--- src/rtl/float_split.sv ---
// float_split: unpacks {sign, exp field, fraction} into sign / signed biased exponent / mantissa
//   with an explicit hidden bit. Subnormals are normalised one bit per cycle so that
//   man[MAN_WIDTH] is always set for nonzero values.
// Latency: 1 cycle from accept to out_valid for zero/normal/inf/nan; 1 + (1 + leading zeros of
//   the fraction) cycles for subnormals.
// Backpressure: the result is held stable while out_valid && !out_ready. in_ready is low while
//   normalising, and also while a result is held and not yet taken. A new input is accepted in
//   the same cycle the held result is taken, giving one result per cycle for non-subnormals.
// Ports:
//   clk, reset                 clock; synchronous active-high reset
//   in_valid/in_ready/in       packed float input handshake
//   out_valid/out_ready        result handshake
//   sign, exp, man             unpacked fields; man = {2'b00, hidden, fraction}
//   is_zero, is_inf, is_nan    mutually exclusive classification flags
module float_split #(
  parameter int EXP_WIDTH = 8,
  parameter int MAN_WIDTH = 23,
  localparam int FLOAT_WIDTH = 1 + EXP_WIDTH + MAN_WIDTH
) (
  input  logic                   clk,
  input  logic                   reset,
  input  logic                   in_valid,
  output logic                   in_ready,
  input  logic [FLOAT_WIDTH-1:0] in,
  output logic                   out_valid,
  input  logic                   out_ready,
  output logic                   sign,
  output logic [EXP_WIDTH+1:0]   exp,
  output logic [MAN_WIDTH+2:0]   man,
  output logic                   is_zero,
  output logic                   is_inf,
  output logic                   is_nan
);

  typedef enum logic [1:0] {IDLE, NORM, DONE} state_t;

  localparam logic [EXP_WIDTH+1:0] EXP_ONE = {{(EXP_WIDTH+1){1'b0}}, 1'b1};

  state_t                 state_q, state_d;
  logic                   sign_q, sign_d;
  logic [EXP_WIDTH+1:0]   exp_q, exp_d;
  logic [MAN_WIDTH+2:0]   man_q, man_d;
  logic                   is_zero_q, is_zero_d;
  logic                   is_inf_q, is_inf_d;
  logic                   is_nan_q, is_nan_d;

  logic [EXP_WIDTH-1:0]   e_fld;
  logic [MAN_WIDTH-1:0]   f_fld;
  logic                   accept;

  assign e_fld     = in[FLOAT_WIDTH-2 -: EXP_WIDTH];
  assign f_fld     = in[MAN_WIDTH-1:0];
  assign in_ready  = (state_q == IDLE) || ((state_q == DONE) && out_ready);
  assign accept    = in_valid && in_ready;
  assign out_valid = (state_q == DONE);

  always_comb begin
    state_d   = state_q;
    sign_d    = sign_q;
    exp_d     = exp_q;
    man_d     = man_q;
    is_zero_d = is_zero_q;
    is_inf_d  = is_inf_q;
    is_nan_d  = is_nan_q;

    case (state_q)
      IDLE, DONE: begin
        if (accept) begin
          sign_d    = in[FLOAT_WIDTH-1];
          is_zero_d = 1'b0;
          is_inf_d  = 1'b0;
          is_nan_d  = 1'b0;
          state_d   = DONE;
          if ((e_fld == '0) && (f_fld == '0)) begin
            exp_d     = '0;
            man_d     = '0;
            is_zero_d = 1'b1;
          end else if (e_fld != '0) begin
            // Normal, inf and nan all carry the hidden bit and the raw exponent field.
            exp_d    = {2'b00, e_fld};
            man_d    = {2'b00, 1'b1, f_fld};
            is_inf_d = (&e_fld) && (f_fld == '0);
            is_nan_d = (&e_fld) && (f_fld != '0);
          end else begin
            // Subnormal: true exponent is 1 with no hidden bit; shift until the hidden
            // position fills, decrementing the exponent once per shift.
            exp_d   = EXP_ONE;
            man_d   = {2'b00, 1'b0, f_fld};
            state_d = NORM;
          end
        end else if (state_q == DONE && out_ready) begin
          state_d = IDLE;
        end
      end
      NORM: begin
        man_d = man_q << 1;
        exp_d = exp_q - EXP_ONE;
        if (man_d[MAN_WIDTH]) begin
          state_d = DONE;
        end
      end
      default: state_d = IDLE;
    endcase
  end

  always_ff @(posedge clk) begin
    if (reset) begin
      state_q   <= IDLE;
      sign_q    <= 1'b0;
      exp_q     <= '0;
      man_q     <= '0;
      is_zero_q <= 1'b0;
      is_inf_q  <= 1'b0;
      is_nan_q  <= 1'b0;
    end else begin
      state_q   <= state_d;
      sign_q    <= sign_d;
      exp_q     <= exp_d;
      man_q     <= man_d;
      is_zero_q <= is_zero_d;
      is_inf_q  <= is_inf_d;
      is_nan_q  <= is_nan_d;
    end
  end

  assign sign    = sign_q;
  assign exp     = exp_q;
  assign man     = man_q;
  assign is_zero = is_zero_q;
  assign is_inf  = is_inf_q;
  assign is_nan  = is_nan_q;

endmodule

--- config.mk ---
export PLATFORM = asap7
export DESIGN_NAME = float_split
export DESIGN_NICKNAME = d
export VERILOG_FILES = /design/src/rtl/float_split.sv
export SDC_FILE = /design/constraint.sdc
export NUM_CORES = 1
export LEC_CHECK = 0
export BUFFER_PORTS_ARGS = -buffer_cell BUFx2_ASAP7_75t_R
export CAP_MARGIN = 40
export CORE_ASPECT_RATIO = 0.5
export CORE_MARGIN = 1
export CORE_UTILIZATION = 55
export CORNER = BC
export CTS_CLUSTER_SIZE = 10
export DETAILED_ROUTE_END_ITERATION = 10
export PLACE_DENSITY = 0.85
export SETUP_SLACK_MARGIN = 10.0
export SKIP_CTS_REPAIR_TIMING = 1
export SLEW_MARGIN = 20
export SYNTH_ARGS = -nofsm -noshare
export SYNTH_HDL_FRONTEND = slang
export SYNTH_SLANG_ARGS = --single-unit
--- constraint.sdc ---
# times in ps, capacitances in fF
create_clock -name clk -period 465 [get_ports clk]
set_input_delay 93 -clock clk [delete_from_list [all_inputs] [get_ports clk]]
set_output_delay 93 -clock clk [all_outputs]
set_load 1 [all_outputs]
# Yosys cells after proc, flatten, opt, wreduce, memory -nomap -nowiden
# Cells that the tools add are included.
[word_totals] register_bits=42 inputBits=36 output_inout_bits=42 wordCells=49
[op_classes] add_sub_neg=1 n_eq_ne=5 n_mux=19 reduce_logical=17
[ops] cell="$pmux 26 s2" count=1
[ops] cell="$mux 24" count=2
[ops] cell="$mux 26" count=1
[ops] cell="$logic_not 23->1" count=1
[ops] cell="$reduce_bool 23->1" count=1
[ops] cell="$pmux 10 s2" count=1
[ops] cell="$mux 8" count=2
[ops] cell="$mux 10" count=1
[ops] cell="$mux 2" count=5
[ops] cell="$sub 10x1->10 const B" count=1
[ops] cell="$logic_not 8->1" count=1
[ops] cell="$reduce_and 8->1" count=1
[ops] cell="$reduce_bool 8->1" count=1
[ops] cell="$reduce_and 2->1" count=3
[ops] cell="$logic_and 1x1->1" count=5
[ops] cell="$mux 1" count=5
[ops] cell="$ne 2x2->1 const B" count=2
[ops] cell="$pmux 2 s2" count=1
[ops] cell="$ne 3x3->1 const B" count=1
[ops] cell="$eq 2x1->1 const B" count=1
[ops] cell="$eq 2x2->1 const B" count=1
[ops] cell="$logic_not 2->1" count=1
[ops] cell="$reduce_bool 2->1" count=1
[ops] cell="$reduce_or 2->1" count=1
[ops] cell="$logic_or 1x1->1" count=1

# Logic depth before layout (Yosys ltp)
# Gate-level depths: netlist of the first run.
[depth] word_depth=6 ltp_mapped=6 mapped_depth_nobuf=4

# Least setup slack after synthesis of the first run
# No wires, ideal clock.
[synth_timing] kind="input port to flip-flop" from="input port in_valid" to="register man_q[16], in the netlist man[16]" setup_time_ps=15.1 t_arrival_ps=202.3 t_required_ps=449.9 path_slack_ps=247.6 stages=6 path_buffers=2 cell_sequence="OA211x2 > BUFx6f > AOI21x1 > BUFx6f > AND2x2 > OA21x2"
[synth_via] elab_chain_cells=3
[synth_lines] item="start, declared" line="22" rtl="input logic in_valid,"
[synth_lines] item="$logic_and 1x1->1" line="54" rtl="assign accept = in_valid && in_ready;"
[synth_lines] item="$ne 2x2->1 (no line)"
[synth_lines] item="$reduce_and 2->1 (no line)"
[synth_lines] item="end signal, assigned" line="119" rtl="man_q <= man_d;"
[synth_lines] item="end, declared" line="42" rtl="logic [MAN_WIDTH+2:0] man_q, man_d;"
# No other way between the ends.
# A chain may end at the register's enable or synchronous reset.

# Worst setup path after layout of the first run
[layout_timing] from="register state_q[1]" to="output port out_valid"
[layout_via] elab_chain_cells=1
[layout_lines] item="start, declared" line="39" rtl="state_t state_q, state_d;"
[layout_lines] item="start signal, assigned" line="116" rtl="state_q <= state_d;"
[layout_lines] item="$eq 2x2->1" line="55" rtl="assign out_valid = (state_q == DONE);"
[layout_lines] item="end, declared" line="25" rtl="output logic out_valid,"
# No other way between the ends.

==> results.cfg, run 1 <==
[run_status]
status = finished, final reports clean

[placement]
dp_hpwl_um = 529.3
post-place-ws_ps = 154.3
port_buffers = 77
globalplace.congestion = 0.5069
placedInstanceArea_um2 = 38.00

[setup_path]
cp-start-kind = flip-flop
required_ps = 372
critPathCaptureType = output port
max_stage_delay_ps = 41
path_delay_family = buffers and inverters
crit_slowest_cell = DFFHQNx1
path_buf_inv = 3
arrival_ps = 188
cp_cell_sequence = BUFx3 > INVx1 > AND2x2 > BUFx2
worstPathMaxFanout = 32
critPathKind = flip-flop to output port

[synthesis]
synthArstFlopShare = 0
synth_seq_area_share = 0.3750
syn_avg_cell_area_um2 = 0.1247
synth-seq-cells = 42
syn_nets = 298
yosysUniqueCellTypes = 31
synthesis.area_um2 = 32.66
synthCells = 262
yosysWarnings = 1
synth_top_area_frac = 0.3750
ys_top_cells_by_area = DFFHQNx1 38%, AO32x1 10%, OA21x2 7.8%
yosysTopAreaCell = DFFHQNx1
ys.flop_type = DFFHQNx1

[power]
power.net_switching_w = 0.00008276
pwr-share-seq = 0.510
internal_power_w = 0.0002069
fin_total_pwr_w = 0.0002897
leakagePower_nw = 23.20
p_per_area_nw_per_um2 = 7428
switching_share = 0.2857
peakVddDrop_v = 0.003136
power_frac_comb = 0.209
clkPwrFrac = 0.280

[timing]
fmax_mhz = 3555
setup_tns_ps = 0
fin_skew_ps = 2.323
worst_slack_ps = 183.7
finalSetupViolations = 0
relSlewSlack = 0.5148
slew_viol_final = 0
hold_viol = 0
period_share = 0.6050
worst_pin_slew_ps = 155.3
rsz0062_at_grt = no
layout_min_cycle_time_ps = 281.3

[layout]
final_cell_area_um2 = 39.00
antenna_cells = 0
layout_common_cells = 77 x BUFx2, 46 x INVx1, 42 x DFFHQNx1
area_growth_pct = 19.42
final_common_cell = BUFx2
nFillCells = 311
nets = 366
drive_gt1_frac = 0.4441

[global_route]
gr-total-overflow = 0
grt_pass1_vias = 2766
grt_pass1_wl_um = 1195
grt_max_degree = 45
grtUsageTotal = 0.09424

[routing]
avgRoutedWirePerCell_um = 2.000
dr_wl_m3_um = 339
antenna_left = 0
drt_iter0_drc = 85
wirelength_um = 738
firstDrtPassIters = 4
wl_m4_um = 92
drc = 0
wl_m2_um = 254
vias_per_cell = 7.623
vias = 2813

[floorplan]
die_h_um = 7.449
rows = 19
die_w_um = 12.90
fp.coreArea_um2 = 55.68
die_area_um2 = 96.07
boundaryPins = 78
initial_core_util = 0.5865

[clock_network]
cts.sinks = 42
h-tree-depth = 2
cts_max_path_buffers = 2
worstSkewPairLatency_ps = 43
cts_tree = done
cts.clk_slew.worst_paths_ps = 19
numCtsBuffers = 5
clock_tree.root_cell = BUFx4

[run]
drv_cap = 0

[min_path]
min_path_type = flip-flop to flip-flop
==> worst paths after layout <==
| path | from | cells after the start | slack (ps) | to |
|---|---|---|---|---|
| setup / recovery | state_q[1]$_SDFFE_PP0P_ | 4 | 184 | out_valid |
| hold / removal | man[23]$_SDFFE_PP0P_ | 1 | 42 | man[23]$_SDFFE_PP0P_ |
| setup reg to reg | state_q[0]$_SDFFE_PP0P_ | 5 | 198 | man[3]$_SDFFE_PP0P_ |
| hold reg to reg | man[23]$_SDFFE_PP0P_ | 1 | 42 | man[23]$_SDFFE_PP0P_ |
==> sequential cells by signal, indices dropped and copies added, names as in the netlist <==
signal and flops:
sign 1, is_zero 1, man 26, state_q 2, is_nan 1, is_inf 1, exp 10
==> cell usage after synthesis (all sizes together), types with 3 or more instances <==
cell    count
AND2       24
AND3        4
AND4        6
AND5        3
AO21        6
AO32       28
AOI21      14
AOI211      3
BUF        19
DFFHQN     42
INV        46
NAND2       4
NOR2        3
OA21       25
OA211       3
OR3        12
OR4         6
==> per-layer routing <==
metal | up-vias | GRT usage | part of all wire
M1 | 1072 | - | -
M2 | 1429 | 0.1955 | 0.34
M3 | 255 | 0.1811 | 0.46
M4 | 57 | 0.03617 | 0.12
M5 | 0 | 0.05095 | 0.070
M6 | 0 | 0 | 0
M7 | - | 0 | 0
==> worst reg2reg max path: cells and delay by family (launching register included) <==
family          cells  stage delay, ps
compound gates      3             158
buf+inv             1              29
flops               1              55
simple gates        1              17
==> power groups by stage <==
stage	Sequential (W)	Clock [W]	Combinational [W]
after floorplan	0.000152	0	0.0000421
after global placement	0.000153	0	0.0000588
after detailed placement	0.000153	0	0.0000599
after CTS	0.000148	0.0000812	0.0000601
after global routing	0.000148	0.0000857	0.0000630
final	0.000148	0.0000812	0.0000606
==> cell families after synthesis <==
family	synth area share
AO/OA/AOI/OAI	0.3067
buffers and inverters	0.1112
flip-flops	0.3750
AND/OR/NAND/NOR	0.2071
==> metrics by stage <==
step	utilization	hold WS, ps	cells
floorplan	-	37.43	262
global placement	0.6798	41.28	359
detailed placement	0.6824	41.37	360
CTS	0.6963	41.53	368
global route	0.7004	43.75	369
finish	0.7004	42.38	369
==> cell type report <==
type                    instances  area, um^2  share of cell area
flip-flops and latches         42       12.25              0.3140
multi-input cells             155       16.78              0.4303
repair buffers                 80       6.080              0.1559
well taps                      38       1.108             0.02841
clock inverters                 2      0.1458            0.003738
inverters                      46       2.012             0.05159
clock buffers                   6      0.6269             0.01607
Power figures use the tool's default switching activity.
==> inputs of run 2 (changes only) <==
--- a/config.mk
+++ b/config.mk
@@ -9,11 +9,11 @@
 export CAP_MARGIN = 40
 export CORE_ASPECT_RATIO = 0.5
 export CORE_MARGIN = 1
-export CORE_UTILIZATION = 55
+export CORE_UTILIZATION = 47
 export CORNER = BC
 export CTS_CLUSTER_SIZE = 10
 export DETAILED_ROUTE_END_ITERATION = 10
-export PLACE_DENSITY = 0.85
+export PLACE_DENSITY = 0.77
 export SETUP_SLACK_MARGIN = 10.0
 export SKIP_CTS_REPAIR_TIMING = 1
 export SLEW_MARGIN = 20
==> constraint.sdc (replaced) <==
# times in ps, capacitances in fF
create_clock -name clk -period 240 [get_ports clk]
set_input_delay 48 -clock clk [delete_from_list [all_inputs] [get_ports clk]]
set_output_delay 48 -clock clk [all_outputs]
set_load 1 [all_outputs]
==> run 2 against run 1 <==
  * Critical path depth down 1
  * Sequential power up 94%
  * Global-route usage down 0.99 points
  * Sequential share of layout area down 0.18 points
  * Highest routed layer unchanged
  * Clock power up 92%
  * Die area up 13%
  * Cell count up 1.9%
==> results.cfg, run 2 (synthesis results as in run 1) <==
[run]
drv_cap = 0

[timing]
hold_viol = 0
setup_tns_ps = 0
worst_pin_slew_ps = 74.56
fmax_mhz = 4506
finalSetupViolations = 0
slew_viol_final = 0
rsz0062_at_grt = no
fin_skew_ps = 2.313
hold_ws_ps = 20.21
relSlewSlack = 0.7670
layout_min_cycle_time_ps = 221.9
worst_slack_ps = 18.06
period_share = 0.9247

[placement]
dp_hpwl_um = 546
post-place-ws_ps = 37.98
globalplace.congestion = 0.5223
port_buffers = 77

[setup_path]
required_ps = 192
path_buf_inv = 2
crit_slowest_cell = DFFHQNx1
max_stage_delay_ps = 55
path_delay_family = flip-flops
critPathCaptureType = output port
worstPathMaxFanout = 27
cp-start-kind = flip-flop
cp_cell_sequence = BUFx3 > OA21x2 > BUFx2
arrival_ps = 174
critPathKind = flip-flop to output port

[global_route]
grt_pass1_vias = 2609
grt_pass1_wl_um = 1179
grtUsageTotal = 0.08430
gr-total-overflow = 0
grt_max_degree = 44

[floorplan]
fp.coreArea_um2 = 66.44
die_h_um = 7.894
initial_core_util = 0.4915
boundaryPins = 78
die_area_um2 = 108.8
rows = 21
die_w_um = 13.79

[power]
switching_share = 0.2952
pwr-share-seq = 0.513
clkPwrFrac = 0.279
internal_power_w = 0.0003937
p_per_area_nw_per_um2 = 14240
leakagePower_nw = 23.27
power.net_switching_w = 0.0001649
peakVddDrop_v = 0.004414
power_frac_comb = 0.208

[routing]
avgRoutedWirePerCell_um = 1.923
drc = 0
firstDrtPassIters = 4
vias = 2762
drt_iter0_drc = 55
vias_per_cell = 7.346
antenna_left = 0
wirelength_um = 723

[min_path]
min_path_type = input port to flip-flop

[layout]
area_growth_pct = 20.09
largest_reg_flops = 26
layout_common_cells = 77 x BUFx2, 46 x INVx1, 42 x DFFHQNx1
drive_gt1_frac = 0.4491
final_common_cell = BUFx2
nets = 369
antenna_cells = 0

[clock_network]
clock_tree.root_cell = BUFx4
cts_tree = done
numCtsBuffers = 5
worstSkewPairLatency_ps = 43
cts.clk_slew.worst_paths_ps = 20
cts.sinks = 42
cts_max_path_buffers = 2
h-tree-depth = 2

[run_status]
status = finished, final reports clean
run 2: changes by cell type in the layout (fill, tap and decap cells not counted):
cell | previous run | this run
BUFx12 | 1 | 0
INVx5 | 0 | 1
BUFx3 | 1 | 5
BUFx4f | 1 | 0
run 2: stage by stage:
step / std cells / total power [W] / instance area [um^2] / utilization
floorplan: 262 / 0.0003770 / 32.66 / -
global placement: 368 / 0.0004114 / 38.46 / 0.5789
detailed placement: 368 / 0.0004127 / 38.46 / 0.5789
CTS: 376 / 0.0005601 / 39.22 / 0.5903
global route: 376 / 0.0005739 / 39.22 / 0.5903
finish: 376 / 0.0005586 / 39.22 / 0.5903
run 2: cell type report:
| cell class | count | area, um^2 |
|---|---|---|
| Timing Repair Buffer | 83 | 6.197 |
| Clock inverter | 3 | 0.2479 |
| Multi-Input combinational cell | 155 | 16.78 |
| Sequential cell | 42 | 12.25 |
| Clock buffer | 5 | 0.5103 |
| Tap cell | 42 | 1.225 |
| Inverter | 46 | 2.012 |
| Fill cell | 355 | 27.22 |
run 2: power groups by stage:
stage / Clock, W / Combinational (W) / Sequential [W]
2_1_floorplan: 0 / 0.0000815 / 0.000295
3_3_place_gp: 0 / 0.000115 / 0.000297
3_5_place_dp: 0 / 0.000116 / 0.000297
4_1_cts: 0.000157 / 0.000116 / 0.000287
5_1_grt: 0.000165 / 0.000122 / 0.000287
6_report: 0.000156 / 0.000116 / 0.000287
run 2: path summary, 6_finish.rpt:
kind	cells after the start	start	slack, ps	endpoint
worst min-delay path	3	in[26]	20	exp[3]$_SDFFE_PP0P_
worst min register to register	1	man[23]$_SDFFE_PP0P_	41	man[23]$_SDFFE_PP0P_
worst max-delay path	3	state_q[1]$_SDFFE_PP0P_	18	in_ready
worst max register to register	5	state_q[0]$_SDFFE_PP0P_	40	exp[0]$_SDFFE_PP0P_
run 2: tightest hold or removal path, stage by stage:
cell and delay, ps:
BUFx2 13, AOI22x1 8, AOI21x1 7
run 2: metal layers:
metal / wire length [um] / vias to the layer above / track usage
M2: 275 / 1434 / 0.1798
M4: 73 / 55 / 0.03081
M6: 0 / 0 / 0
M5: 47 / 0 / 0.03760
M1: - / 1078 / -
M7: 0 / - / 0
M3: 327 / 195 / 0.1648
==> inputs of run 3 (changes only) <==
--- a/config.mk
+++ b/config.mk
@@ -9,11 +9,11 @@
 export CAP_MARGIN = 40
 export CORE_ASPECT_RATIO = 0.5
 export CORE_MARGIN = 1
-export CORE_UTILIZATION = 47
+export CORE_UTILIZATION = 52
 export CORNER = BC
 export CTS_CLUSTER_SIZE = 10
 export DETAILED_ROUTE_END_ITERATION = 10
-export PLACE_DENSITY = 0.77
+export PLACE_DENSITY = 0.81
 export SETUP_SLACK_MARGIN = 10.0
 export SKIP_CTS_REPAIR_TIMING = 1
 export SLEW_MARGIN = 20
==> constraint.sdc (replaced) <==
# times in ps, capacitances in fF
create_clock -name clk -period 220 [get_ports clk]
set_input_delay 44 -clock clk [delete_from_list [all_inputs] [get_ports clk]]
set_output_delay 44 -clock clk [all_outputs]
set_load 1 [all_outputs]
==> run 3 against run 2 <==
  * Worst hold slack worse by 2.7 ps
  * Power is 25% higher
  * Core utilization grew 7.3 points
  * First-iteration DRC count increased by 38%
  * Die area fell by 7.7%
  * Clock power up 64%
  * Critical path depth unchanged
  * Cell area up 2.0%
  * Count of clock-buffer cells in the layout is 3 higher
  * Register-to-register slack worse by 7 ps
  * Combinational power grew 12%
  * Clock skew shrank 0.27 ps
==> results.cfg, run 3 (synthesis results as in run 1) <==
[clock_network]
cts_tree = done
clock_tree.root_cell = BUFx4
cts.sinks = 42
h-tree-depth = 2
worstSkewPairLatency_ps = 42
numCtsBuffers = 5
cts.clk_slew.worst_paths_ps = 19
cts_max_path_buffers = 2

[timing]
relSlewSlack = 0.6584
fmax_mhz = 4907
slew_viol_final = 0
period_share = 0.9262
worst_pin_slew_ps = 109.3
layout_min_cycle_time_ps = 203.8
finalSetupViolations = 0
setup_tns_ps = 0
hold_viol = 0
rsz0062_at_grt = no
hold_ws_ps = 17.54
fin_skew_ps = 2.043

[power]
peakVddDrop_v = 0.009938
p_per_area_nw_per_um2 = 17460
leakagePower_nw = 24.10

[run_status]
status = finished, final reports clean

[min_path]
min_path_type = input port to flip-flop

[layout]
final_common_cell = BUFx2
finalNonFillerCells = 378
largest_reg_flops = 26
area_growth_pct = 22.55
drive_gt1_frac = 0.4556
nFillCells = 314
nets = 373
antenna_cells = 0
layout_common_cells = 77 x BUFx2, 46 x INVx1, 42 x DFFHQNx1

[floorplan]
fp.coreArea_um2 = 60.36
rows = 20
die_w_um = 13.21
die_h_um = 7.604
boundaryPins = 78
initial_core_util = 0.5411
die_area_um2 = 100.4

[setup_path]
critPathCaptureType = output port
arrival_ps = 160
cp-start-kind = flip-flop
required_ps = 176
critPathKind = flip-flop to output port
worstPathMaxFanout = 29

[routing]
vias_per_cell = 7.614
wirelength_um = 749
wl_m2_um = 268
dr_wl_m3_um = 344
drt_iter0_drc = 76
antenna_left = 0
firstDrtPassIters = 4
drc = 0
avgRoutedWirePerCell_um = 1.981
vias = 2878
highest_layer = M5
wl_m4_um = 89

[run]
drv_cap = 0

[global_route]
grt_pass1_wl_um = 1224
gr-total-overflow = 0
grt_max_degree = 30
grt_pass1_vias = 2732
grtUsageTotal = 0.09141

[placement]
port_buffers = 77
dp_hpwl_um = 563.8
dp_cells = 369
globalplace.congestion = 0.5367
==> run 3: cell count changes in the layout (fill, tap and decap cells not counted) <==
cell | previous run | this run
BUFx3 | 5 | 9
BUFx4f | 0 | 2
INVx3 | 2 | 0
BUFx12 | 0 | 1
BUFx24 | 0 | 1
BUFx6f | 1 | 0
INVx5 | 1 | 0
==> run 3: cell type report <==
cell class,count,area [um^2],share of cell area
Tap cell,40,1.166,0.02914
Multi-Input combinational cell,155,16.78,0.4193
Inverter,46,2.012,0.05027
Clock buffer,8,1.298,0.03242
Sequential cell,42,12.25,0.3060
Timing Repair Buffer,87,6.517,0.1628
==> run 3: worst paths after layout <==
kind	startpoint	to	slack (ps)	depth (start not counted)
min reg2reg	man[23]$_SDFFE_PP0P_	man[23]$_SDFFE_PP0P_	42	1
max reg2reg	state_q[0]$_SDFFE_PP0P_	exp[0]$_SDFFE_PP0P_	33	5
min	in[0]	man[0]$_SDFFE_PP0P_	18	3
max	state_q[1]$_SDFFE_PP0P_	in_ready	16	3
==> run 3: critical path: stages (launching register included) <==
cell and delay [ps]:
DFFHQNx1 48, BUFx4f 27, OA21x2 25, BUFx2 14
==> run 3: layer usage <==
layer | global-route usage | vias to the layer above
M3 | 0.1805 | 250
M7 | 0 | -
M5 | 0.03596 | 0
M2 | 0.2007 | 1491
M6 | 0 | 0
M4 | 0.03096 | 51
M1 | - | 1086
==> run 3: metrics by stage <==
| stage | area, um^2 | power (W) | worst slack (ps) | util |
|---|---|---|---|---|
| 6_report | 40.02 | 0.0006988 | 16.23 | 0.6630 |
| 5_1_grt | 40.02 | 0.0007128 | 12.29 | 0.6630 |
| 4_1_cts | 39.91 | 0.0006978 | 9.016 | 0.6611 |
| 3_5_place_dp | 38.61 | 0.0004514 | 35.02 | 0.6396 |
| 3_3_place_gp | 38.61 | 0.0004500 | 38.44 | 0.6396 |
| 2_1_floorplan | 32.66 | 0.0004112 | 36.61 | - |
==> run 3: report_power, final <==
part / internal (W) / leakage, nW / switching (W)
clock network: 0.000156 / 1.15 / 0.000100
registers: 0.000303 / 6.83 / 0.00000989
logic: 0.0000652 / 16.1 / 0.0000645
total: 0.000524 / 24.1 / 0.000174
